`src/rtl/fetch_aligner_pkg.sv`:
```
// Shared definitions for the fetch aligner: FSM encoding and RVC parcel classification.
// The downstream decompressor imports is_rvc() from here as well.
package fetch_aligner_pkg;

  localparam logic [0:0] ST_EMPTY = 1'b0;
  localparam logic [0:0] ST_HALF  = 1'b1;

  localparam logic [1:0] RVC_QUAD_FULL = 2'b11;

  // A 16-bit parcel is a complete compressed instruction unless its quadrant is 2'b11.
  function automatic logic is_rvc(input logic [15:0] parcel);
    return parcel[1:0] != RVC_QUAD_FULL;
  endfunction

endpackage

```
`src/rtl/fetch_aligner_if.sv`:
```
// Fetch-word input, redirect and instruction-output handshakes of the fetch aligner.
// master = fetch unit / decode side environment, slave = the aligner itself.
interface fetch_aligner_if #(
  parameter int PC_W = 32
);
  logic            flush;
  logic [PC_W-1:0] redirect_pc;
  logic            in_valid;
  logic            in_ready;
  logic [31:0]     in_word;
  logic [PC_W-1:0] in_pc;
  logic            out_valid;
  logic            out_ready;
  logic [31:0]     out_instr;
  logic [PC_W-1:0] out_pc;
  logic            out_rvc;

  modport master (
    output flush, redirect_pc, in_valid, in_word, in_pc, out_ready,
    input  in_ready, out_valid, out_instr, out_pc, out_rvc
  );

  modport slave (
    input  flush, redirect_pc, in_valid, in_word, in_pc, out_ready,
    output in_ready, out_valid, out_instr, out_pc, out_rvc
  );
endinterface

```
`src/rtl/fetch_aligner.sv`:
```
// Splits word-aligned fetch words into parcels and emits one registered instruction per cycle.
// Compressed (RVC) support is enabled by defining RVC_EN; otherwise every word is one instruction.
module fetch_aligner
  import fetch_aligner_pkg::*;
#(
  parameter int              PC_W     = 32,
  parameter logic [PC_W-1:0] RESET_PC = '0
) (
  input  logic          clk,
  input  logic          rst,
  fetch_aligner_if.slave bus
);

  logic            adv;
  logic            take;
  logic            emit;
  logic            emit_rvc;
  logic [31:0]     emit_instr;
  logic [PC_W-1:0] emit_pc;

  assign adv  = !bus.out_valid || bus.out_ready;
  assign take = bus.in_valid && bus.in_ready;

`ifdef RVC_EN
  logic [0:0]      state, state_d;
  logic [15:0]     hold, hold_d;
  logic [PC_W-1:0] hold_pc, hold_pc_d;
  logic            skip_low, skip_low_d;
  logic            hold_rvc;
  logic [15:0]     lo, hi;
  logic [PC_W-1:0] hi_pc;

  assign lo       = bus.in_word[15:0];
  assign hi       = bus.in_word[31:16];
  assign hi_pc    = bus.in_pc + PC_W'(2);
  assign hold_rvc = is_rvc(hold);

  // A held compressed parcel drains on its own, so the next word must wait.
  assign bus.in_ready = !rst && adv && !bus.flush && !(state == ST_HALF && hold_rvc);

  always_comb begin
    // NOTE: every combinational output gets a default first so no path can infer a latch.
    state_d    = state;
    hold_d     = hold;
    hold_pc_d  = hold_pc;
    skip_low_d = skip_low;
    emit       = 1'b0;
    emit_instr = '0;
    emit_pc    = bus.in_pc;
    emit_rvc   = 1'b0;

    if (bus.flush) begin
      state_d    = ST_EMPTY;
      skip_low_d = bus.redirect_pc[1];
    end else if (adv) begin
      if (state == ST_HALF && hold_rvc) begin
        emit       = 1'b1;
        emit_instr = {16'h0000, hold};
        emit_pc    = hold_pc;
        emit_rvc   = 1'b1;
        state_d    = ST_EMPTY;
      end else if (take) begin
        hold_d    = hi;
        hold_pc_d = hi_pc;
        if (state == ST_HALF) begin
          emit       = 1'b1;
          emit_instr = {lo, hold};
          emit_pc    = hold_pc;
        end else if (skip_low) begin
          skip_low_d = 1'b0;
          state_d    = ST_HALF;
        end else if (is_rvc(lo)) begin
          emit       = 1'b1;
          emit_instr = {16'h0000, lo};
          emit_rvc   = 1'b1;
          state_d    = ST_HALF;
        end else begin
          emit       = 1'b1;
          emit_instr = bus.in_word;
          hold_d     = hold;
          hold_pc_d  = hold_pc;
        end
      end
    end
  end

  always_ff @(posedge clk) begin
    if (rst) begin
      state    <= ST_EMPTY;
      hold     <= '0;
      hold_pc  <= '0;
      skip_low <= 1'b0;
    end else begin
      state    <= state_d;
      hold     <= hold_d;
      hold_pc  <= hold_pc_d;
      skip_low <= skip_low_d;
    end
  end
`else
  assign bus.in_ready = !rst && adv && !bus.flush;
  assign emit         = take;
  assign emit_instr   = bus.in_word;
  assign emit_pc      = bus.in_pc;
  assign emit_rvc     = 1'b0;
`endif

  // Instruction register; cleared fields whenever nothing is held.
  always_ff @(posedge clk) begin
    // NOTE: state elements use non-blocking assignments so every register samples pre-edge values.
    if (rst) begin
      bus.out_valid <= 1'b0;
      bus.out_instr <= '0;
      bus.out_pc    <= RESET_PC;
      bus.out_rvc   <= 1'b0;
    end else if (bus.flush || adv) begin
      bus.out_valid <= emit;
      bus.out_instr <= emit ? emit_instr : 32'h0;
      bus.out_pc    <= emit ? emit_pc : RESET_PC;
      bus.out_rvc   <= emit && emit_rvc;
    end
  end

endmodule

```
`src/flat_wrapper.sv`:
```
// flat-port wrapper written by rule: the top's interface ports become plain ports
module fetch_aligner_flat import fetch_aligner_pkg::*;
#(
  parameter int              PC_W     = 32,
  parameter logic [PC_W-1:0] RESET_PC = '0
)
  (clk, rst, bus_flush, bus_redirect_pc, bus_in_valid, bus_in_word, bus_in_pc, bus_out_ready, bus_in_ready, bus_out_valid, bus_out_instr, bus_out_pc, bus_out_rvc);
  fetch_aligner_if #(.PC_W(PC_W)) bus_i ();
  input  logic clk;
  input  logic rst;
  input wire logic [$bits(bus_i.flush)-1:0] bus_flush;
  input wire logic [$bits(bus_i.redirect_pc)-1:0] bus_redirect_pc;
  input wire logic [$bits(bus_i.in_valid)-1:0] bus_in_valid;
  input wire logic [$bits(bus_i.in_word)-1:0] bus_in_word;
  input wire logic [$bits(bus_i.in_pc)-1:0] bus_in_pc;
  input wire logic [$bits(bus_i.out_ready)-1:0] bus_out_ready;
  output wire logic [$bits(bus_i.in_ready)-1:0] bus_in_ready;
  output wire logic [$bits(bus_i.out_valid)-1:0] bus_out_valid;
  output wire logic [$bits(bus_i.out_instr)-1:0] bus_out_instr;
  output wire logic [$bits(bus_i.out_pc)-1:0] bus_out_pc;
  output wire logic [$bits(bus_i.out_rvc)-1:0] bus_out_rvc;
  assign bus_i.flush = bus_flush;
  assign bus_i.redirect_pc = bus_redirect_pc;
  assign bus_i.in_valid = bus_in_valid;
  assign bus_i.in_word = bus_in_word;
  assign bus_i.in_pc = bus_in_pc;
  assign bus_i.out_ready = bus_out_ready;
  assign bus_in_ready = bus_i.in_ready;
  assign bus_out_valid = bus_i.out_valid;
  assign bus_out_instr = bus_i.out_instr;
  assign bus_out_pc = bus_i.out_pc;
  assign bus_out_rvc = bus_i.out_rvc;
  fetch_aligner #(.PC_W(PC_W), .RESET_PC(RESET_PC)) u_core (.clk(clk), .rst(rst), .bus(bus_i));
endmodule
```
`config.mk`:
```
export PLATFORM = asap7
export DESIGN_NAME = fetch_aligner_flat
export DESIGN_NICKNAME = d
export VERILOG_FILES = /design/src/rtl/fetch_aligner_pkg.sv /design/src/rtl/fetch_aligner_if.sv /design/src/rtl/fetch_aligner.sv /design/src/flat_wrapper.sv
export SDC_FILE = /design/constraint.sdc
export NUM_CORES = 1
export LEC_CHECK = 0
export ABC_CLOCK_PERIOD_IN_PS = 300
export BUFFER_PORTS_ARGS = -buffer_cell BUFx4_ASAP7_75t_R
export CAP_MARGIN = 10
export CELL_PAD_IN_SITES_DETAIL_PLACEMENT = 0
export CELL_PAD_IN_SITES_GLOBAL_PLACEMENT = 1
export CORE_ASPECT_RATIO = 1.25
export CORE_MARGIN = 1.2
export CORE_UTILIZATION = 34
export CORNER = BC
export CTS_CLUSTER_DIAMETER = 5
export DETAILED_ROUTE_END_ITERATION = 10
export PLACE_DENSITY = 0.88
export SYNTH_ARGS = -nofsm -noshare
export SYNTH_HDL_FRONTEND = slang
export SYNTH_SLANG_ARGS = --single-unit
```
`constraint.sdc`:
```
# times in ps, capacitances in fF
create_clock -name clk -period 300 [get_ports clk]
set_input_delay 45 -clock clk [delete_from_list [all_inputs] [get_ports clk]]
set_output_delay 45 -clock clk [all_outputs]
set_load 1 [all_outputs]
```
==> results of run 1 <==
[state kept, by name, indices dropped and copies added (netlist names)]
signal                cells
u_core.bus.out_pc        32
u_core.bus.out_instr     32
u_core.bus.out_valid      1
[report_power, final]
group          leakage [nW]  total (W)  internal [W]  switching [W]
clock network         0.696   0.000175     0.0000679       0.000107
registers              10.7   0.000338      0.000335     0.00000268
logic                  17.6  0.0000755     0.0000498      0.0000257
total                  29.0   0.000588      0.000453       0.000135
[per-stage QoR]
step | area (um2) | cells
floorplan | 32.0 | 221
global placement | 46.0 | 413
detailed placement | 46.0 | 413
CTS | 47.1 | 426
global route | 47.1 | 426
finish | 47.1 | 426
[kinds of logic after synthesis]
family / after synthesis
and+or+nand+nor: 3
buffers and inverters: 86
other: 1
DFF: 65
AOI/OAI and AO/OA: 66
[layer usage]
layer	part of all wire	vias up	wire length [um]
M7	0	-	0
M6	0	0	0
M5	0.11	0	80
M4	0.14	78	106
M3	0.39	197	300
M2	0.36	1315	272
M1	-	1019	-
[cells in the mapped netlist]
library cell           n
BUFx12f_ASAP7_75t_R    1
AO32x2_ASAP7_75t_R     3
NOR2x1_ASAP7_75t_R     1
AO32x1_ASAP7_75t_R    61
BUFx2_ASAP7_75t_R     15
OA21x2_ASAP7_75t_R     2
DFFHQNx1_ASAP7_75t_R  65
TIELOx1_ASAP7_75t_R    1
NOR2x2_ASAP7_75t_R     1
AND2x6_ASAP7_75t_R     1
INVx1_ASAP7_75t_R     65
BUFx6f_ASAP7_75t_R     5
[layout make-up]
type                            count  area [um2]
Tap cell                           78        2.27
Clock buffer                       13        1.08
Timing Repair Buffer              135        13.8
Tie cell                            1      0.0437
Sequential cell                    65        19.0
Fill cell                         459        43.9
Inverter                           65        2.84
Multi-Input combinational cell     69        8.12
[worst paths after layout]
path                                 from                  endpoint  slack, ps
setup reg to reg     u_core.bus.out_valid   u_core.bus.out_instr[0]        111
hold / removal            bus_in_word[11]  u_core.bus.out_instr[11]         19
hold reg to reg   u_core.bus.out_instr[5]   u_core.bus.out_instr[5]         43
setup / recovery     u_core.bus.out_valid              bus_in_ready         78
==> reports/metrics.json, run 1 <==
{
  "outcome": "completed",
  "synthTopCellsByArea": "DFFHQNx1_ASAP7_75t_R, AO32x1_ASAP7_75t_R, INVx1_ASAP7_75t_R, BUFx2_ASAP7_75t_R, BUFx6f_ASAP7_75t_R",
  "cp_top_family": "compound AO/OA/AOI/OAI gates",
  "mappedNetlistArea_um2": 32.0,
  "critical_path_cell_count": 2,
  "tns_ps": 0,
  "layout.cells.most_common_list": "BUFx4_ASAP7_75t_R, INVx1_ASAP7_75t_R, DFFHQNx1_ASAP7_75t_R",
  "holdBufCountCts": 0,
  "timing.max_cap.violations": 0,
  "die_h_um": 13.3,
  "worstSkewPairLatency_ps": 44,
  "drt.antenna.violating_nets": 0,
  "largest_net_degree_at_the_start_of_global_routing": 66,
  "max_incr_delay_on_cp_ps": 47,
  "leakage_nw": 29.0,
  "initial_utilization": 0.352,
  "synth_comb_area_leader": "compound AO/OA/AOI/OAI gates",
  "clkSinkCount": 65,
  "num-nets-final": 447,
  "clk_pin_slew_worst_paths_ps": 22,
  "critical_path.cell_chain": "OA21x2 -> BUFx4",
  "first_pass_iteration_count_of_the_detailed_router": 3,
  "m2_demand_to_capacity_share_in_global_routing": 0.125,
  "finalSetupViolations": 0,
  "end_kind": "primary output",
  "ys_seq_area_frac": 0.591,
  "crit_required_ps": 255,
  "synthSimpleGateAreaFrac": 0.0127,
  "fin_ws_ps": 78.2,
  "hold-worst-slack_ps": 18.8,
  "design.core.area_um2": 91.0,
  "rsz0062_at_grt": "no",
  "layout.cells.most_common": "BUFx4_ASAP7_75t_R",
  "worstSetupStartpointType": "flip-flop",
  "grt_pass1_wl_um": 1190,
  "detailedRoute.firstIterationViolations": 65,
  "design_power_total_w": 0.000588,
  "grt_remaining_overflow": 0,
  "die_area_um2": 147,
  "setup_skew_ps": 3.13,
  "r2r_cells": 3,
  "timing.final.crit_share": 0.739,
  "route.detailed.wl_per_inst_um": 1.79,
  "drt_wl_total_um": 761,
  "grt_pass1_vias": 2499,
  "htree_levels": 3,
  "grt_util_m3": 0.101,
  "chipWidth_um": 11.1,
  "synth_xor_xnor_area_share": 0,
  "postLayoutCoreUtil": 0.517,
  "syn2layout_area_growth_pct": 46.9,
  "hpwlAfterDp_um": 552,
  "routed_via_density": 6.12,
  "cts.repair_timing.setup_buffer_count": 0,
  "worstMarginPinSlew_ps": 108,
  "master_cell_of_the_clock_root_buffer": "BUFx2_ASAP7_75t_R",
  "place_ws_ps": 92.3,
  "timing.max_slew.rel_slack": 0.664,
  "gp_congestion": 0.519,
  "peakVddDrop_v": 0.00308,
  "yosysWarningCount": 1,
  "fin_crit_ps": 222,
  "min-delay-path-class": "input pin to flip-flop",
  "ioPinCount": 168,
  "critical-path-slowest-cell": "OA21x2_ASAP7_75t_R",
  "synth.largest_area_cell": "DFFHQNx1_ASAP7_75t_R",
  "synth_top_area_frac": 0.591,
  "tritoncts_clock_tree": "built",
  "timing.final.max_slew_violations": 0,
  "vias": 2609,
  "drive_above_1_share": 0.445,
  "postSynthCellCount": 221,
  "power_per_cell_area_nw_per_um2": 12500,
  "ys_ff_latch": 65,
  "grt.busiest_layer": "M2",
  "synth.avg_cell_area_um2": 0.145,
  "core.rowCount": 39,
  "num_antenna_cells": 0,
  "io_buffers": 134,
  "synth_compound_area_frac": 0.241,
  "post_cts_resized": 0,
  "synthesized_nets": 322,
  "path_buf_inv": 1,
  "grt_use_total": 0.0640,
  "synth.distinct_cells": 12,
  "clock_path_buffers": 2,
  "timing.final.hold_violations": 0,
  "drc": 0,
  "num_cts_buffers": 9,
  "worst-setup-path-type": "flip-flop to primary output",
  "cp_data_arrival_time_ps": 177,
  "grt.m4_usage": 0.0451,
  "worst-path-max-fanout": 40,
  "number_of_cells_on_the_worst_hold_path": 2,
  "fmax_mhz": 4510,
  "synth-adder-area-share": 0
}
Power figures use the tool's default switching activity.
==> run 2, diff against run 1 <==
- ABC_AREA: unset -> 1
- ABC_CLOCK_PERIOD_IN_PS: 300 -> 190
- CORE_UTILIZATION: 34 -> 36
- PLACE_DENSITY: 0.88 -> 0.81
- clock period: 300 -> 190 ps (I/O delays scaled with it)
==> reports/metrics.json, run 2 <==
{
  "die_h": {"value": 16.4, "unit": "um", "change": "+24%"},
  "grt_remaining_overflow": {"value": 0, "change": "unchanged"},
  "detailedRoute.firstIterationViolations": {"value": 38, "change": "-42%"},
  "layout.cells.most_common": "BUFx4_ASAP7_75t_R",
  "gp_congestion": {"value": 0.527, "change": "+1.6%"},
  "worstSetupStartpointType": "flip-flop",
  "synth_flop_cell": "DFFHQNx1_ASAP7_75t_R",
  "outcome": "completed",
  "min-delay-path-class": "input pin to flip-flop",
  "worstMarginPinSlew": {"value": 134, "unit": "ps", "change": "+26.6 ps"},
  "master_cell_of_the_clock_root_buffer": "BUFx4_ASAP7_75t_R",
  "cp_data_arrival_time": {"value": 143, "unit": "ps", "change": "-34 ps"},
  "grt_pass1_vias": {"value": 3546, "change": "+42%"},
  "seq_area": {"value": 19.0, "unit": "um2", "change": "unchanged"},
  "synth.avg_cell_area": {"value": 0.157, "unit": "um2", "change": "+8.1%"},
  "chipWidth": {"value": 13.6, "unit": "um", "change": "+23%"},
  "yosysWarningCount": {"value": 1, "change": "unchanged"},
  "multi_input_comb_area": {"value": 30.6, "unit": "um2", "change": "+280%"},
  "num_antenna_cells": {"value": 0, "change": "unchanged"},
  "leakage": {"value": 49.0, "unit": "nW", "change": "+69%"},
  "drt_wl_total": {"value": 1060, "unit": "um", "change": "+39%"},
  "timing.final.crit_share": 0.902,
  "vias": {"value": 3322, "change": "+27%"},
  "rsz0062_at_grt": "no",
  "io_buffers": {"value": 134, "change": "unchanged"},
  "hpwlAfterDp": {"value": 828, "unit": "um", "change": "+50%"},
  "holdBufCountCts": {"value": 0, "change": "unchanged"},
  "clock_path_buffers": {"value": 2, "change": "unchanged"},
  "fmax_mhz": 5840,
  "timing.final.max_slew_violations": {"value": 0, "change": "unchanged"},
  "num-nets-final": {"value": 607, "change": "+36%"},
  "synthTopCellsByArea": "DFFHQNx1_ASAP7_75t_R, NAND3x2_ASAP7_75t_R, AOI21x1_ASAP7_75t_R, NAND2x1_ASAP7_75t_R, INVx1_ASAP7_75t_R",
  "fin_crit_ps": 171,
  "mappedNetlistArea": {"value": 56.7, "unit": "um2", "change": "+77%"},
  "setup_skew": {"value": 2.13, "unit": "ps", "change": "-1.01 ps"},
  "synth_top_area_frac": {"value": 0.334, "change": "-0.257"},
  "ioPinCount": {"value": 168, "change": "unchanged"},
  "ys_ff_latch": {"value": 65, "change": "unchanged"},
  "num_cts_buffers": {"value": 9, "change": "unchanged"},
  "worst-path-max-fanout": {"value": 6, "change": "-85%"},
  "postSynthCellCount": {"value": 362, "change": "+64%"},
  "synth.largest_area_cell": "DFFHQNx1_ASAP7_75t_R",
  "tritoncts_clock_tree": "built",
  "num-fill-cells": {"value": 741, "change": "+61%"},
  "m3_length": {"value": 475, "unit": "um", "change": "+58%"},
  "ys_seq_area_frac": {"value": 0.334, "change": "-0.257"},
  "synthesized_nets": {"value": 463, "change": "+44%"},
  "finalSetupViolations": {"value": 0, "change": "unchanged"},
  "power_per_cell_area": {"value": 16200, "unit": "nW/um2", "change": "+30%"},
  "post_cts_resized": {"value": 0, "change": "unchanged"},
  "largest_net_degree_at_the_start_of_global_routing": {"value": 65, "change": "-1.5%"},
  "drt.antenna.violating_nets": {"value": 0, "change": "unchanged"},
  "syn2layout_area_growth_pct": 31.4,
  "clkSinkCount": {"value": 65, "change": "unchanged"},
  "first_pass_iteration_count_of_the_detailed_router": {"value": 2, "change": "-1"},
  "die_area": {"value": 224, "unit": "um2", "change": "+52%"},
  "worst-setup-path-type": "flip-flop to primary output",
  "timing.max_cap.violations": {"value": 0, "change": "unchanged"},
  "route.detailed.wl_per_inst": {"value": 1.73, "unit": "um", "change": "-3.3%"},
  "tns": {"value": 0, "unit": "ps", "change": "unchanged"},
  "timing.final.hold_violations": {"value": 0, "change": "unchanged"},
  "postLayoutCoreUtil": {"value": 0.484, "change": "-0.0332"},
  "wl_m2": {"value": 397, "unit": "um", "change": "+46%"},
  "biggestRegsByFlops": "u_core.bus.out_instr: 32 flops, u_core.bus.out_pc: 32 flops, u_core.bus.out_valid: 1 flops",
  "initial_utilization": {"value": 0.369, "change": "+0.0163"},
  "clk_pin_slew_worst_paths": {"value": 17, "unit": "ps", "change": "-5 ps"},
  "grt_use_total": {"value": 0.0607, "change": "-0.00322"},
  "end_kind": "primary output",
  "layout.cells.most_common_list": "BUFx4_ASAP7_75t_R, INVx1_ASAP7_75t_R, DFFHQNx1_ASAP7_75t_R",
  "core.rowCount": {"value": 51, "change": "+31%"},
  "worstSkewPairLatency": {"value": 45, "unit": "ps", "change": "about the same"},
  "synthArstFlopShare": {"value": 0, "change": "unchanged"},
  "grt_pass1_wl": {"value": 1720, "unit": "um", "change": "+44%"},
  "peakVddDrop": {"value": 0.00770, "unit": "V", "change": "+150%"},
  "m4WireLength": {"value": 106, "unit": "um", "change": "unchanged"},
  "crit_required": {"value": 162, "unit": "ps", "change": "-93 ps"},
  "synth.distinct_cells": {"value": 18, "change": "+6"},
  "yosys.cell_count.top_type": "INVx1_ASAP7_75t_R",
  "drive_above_1_share": {"value": 0.460, "change": "+0.0145"},
  "htree_levels": {"value": 3, "change": "unchanged"},
  "routed_via_density": {"value": 5.42, "change": "-12%"},
  "drc": {"value": 0, "change": "unchanged"},
  "timing.max_slew.rel_slack": {"value": 0.581, "change": "-0.0832"},
  "design.core.area": {"value": 154, "unit": "um2", "change": "+69%"},
  "synthTopCellsByCount": "INVx1_ASAP7_75t_R, DFFHQNx1_ASAP7_75t_R, AOI21x1_ASAP7_75t_R, NAND2x1_ASAP7_75t_R, NAND3x2_ASAP7_75t_R"
}
[run 2: cell types whose count changed after synthesis, sizes merged]
cell | before | now
BUF | 21 | 30
AO32 | 64 | 0
OA21 | 2 | 0
NAND2 | 0 | 65
OAI21 | 0 | 1
AOI21 | 0 | 64
NAND3 | 0 | 64
INV | 65 | 69
[run 2: path summary, 6_finish.rpt]
kind	slack, ps	end	startpoint	cells past startpoint
worst max-delay path	19	bus_in_ready	u_core.bus.out_valid	3
worst min-delay path	5	u_core.bus.out_pc[0]	bus_in_pc[0]	3
worst max register to register	20	u_core.bus.out_pc[5]	u_core.bus.out_valid	6
worst min register to register	48	u_core.bus.out_instr[21]	u_core.bus.out_instr[21]	3
[run 2: worst max-delay path, cell delays in order, from the launching register on]
cell and delay [ps]:
DFFHQNx1_ASAP7_75t_R 45, NOR2x2_ASAP7_75t_R 13, NOR2x2_ASAP7_75t_R 15, BUFx4_ASAP7_75t_R 22
[run 2: cell type report]
cell class                 count  area share
sequential                    65       0.254
tap                          102      0.0399
inverter                      69      0.0409
multi-input combinational    197       0.410
clock buffer                  16      0.0278
timing repair buffer         163       0.226
tie                            1    0.000587
[run 2: cell families after synthesis]
kind of cell / Yosys count / synth area share
simple gates: 132 / 0.406
buf+inv: 99 / 0.126
compound gates: 65 / 0.134
flops: 65 / 0.334
other cells: 1 / 0.000771
[run 2: per-layer routing]
metal	part of all wire	vias to the layer above	GRT usage
M1	-	1360	-
M2	0.37	1699	0.124
M5	0.074	2	0.0290
M6	0	0	0
M7	0	-	0
M4	0.10	83	0.0335
M3	0.45	178	0.113
[run 2: where the power goes]
part | total [W] | internal, W | switching, W | leakage [nW]
sequential | 0.000529 | 0.000526 | 0.00000280 | 10.7
clock | 0.000458 | 0.000274 | 0.000185 | 1.73
combinational | 0.000220 | 0.0000944 | 0.000126 | 36.5
[run 2: what timing repair did]
| action | 4_1_cts | 5_1_grt |
|---|---|---|
| setup buffers | 0 | 5 |
| endpoints found under the setup margin | 0 | 1 |
| hold endpoints to repair | 0 | 0 |
[run 2: per-stage QoR]
stage               cell area (um2)  worst slack (ps)  hold slack (ps)  power, W  instances
floorplan                      56.7              49.9             34.9  0.000680        362
global placement               72.2              28.0             47.9  0.000767        593
detailed placement             72.2              27.0             47.9  0.000768        593
CTS                            74.2             0.527             3.61   0.00122        609
global route                   74.5              11.2             2.29   0.00124        613
finish                         74.5              18.7             4.96   0.00121        613
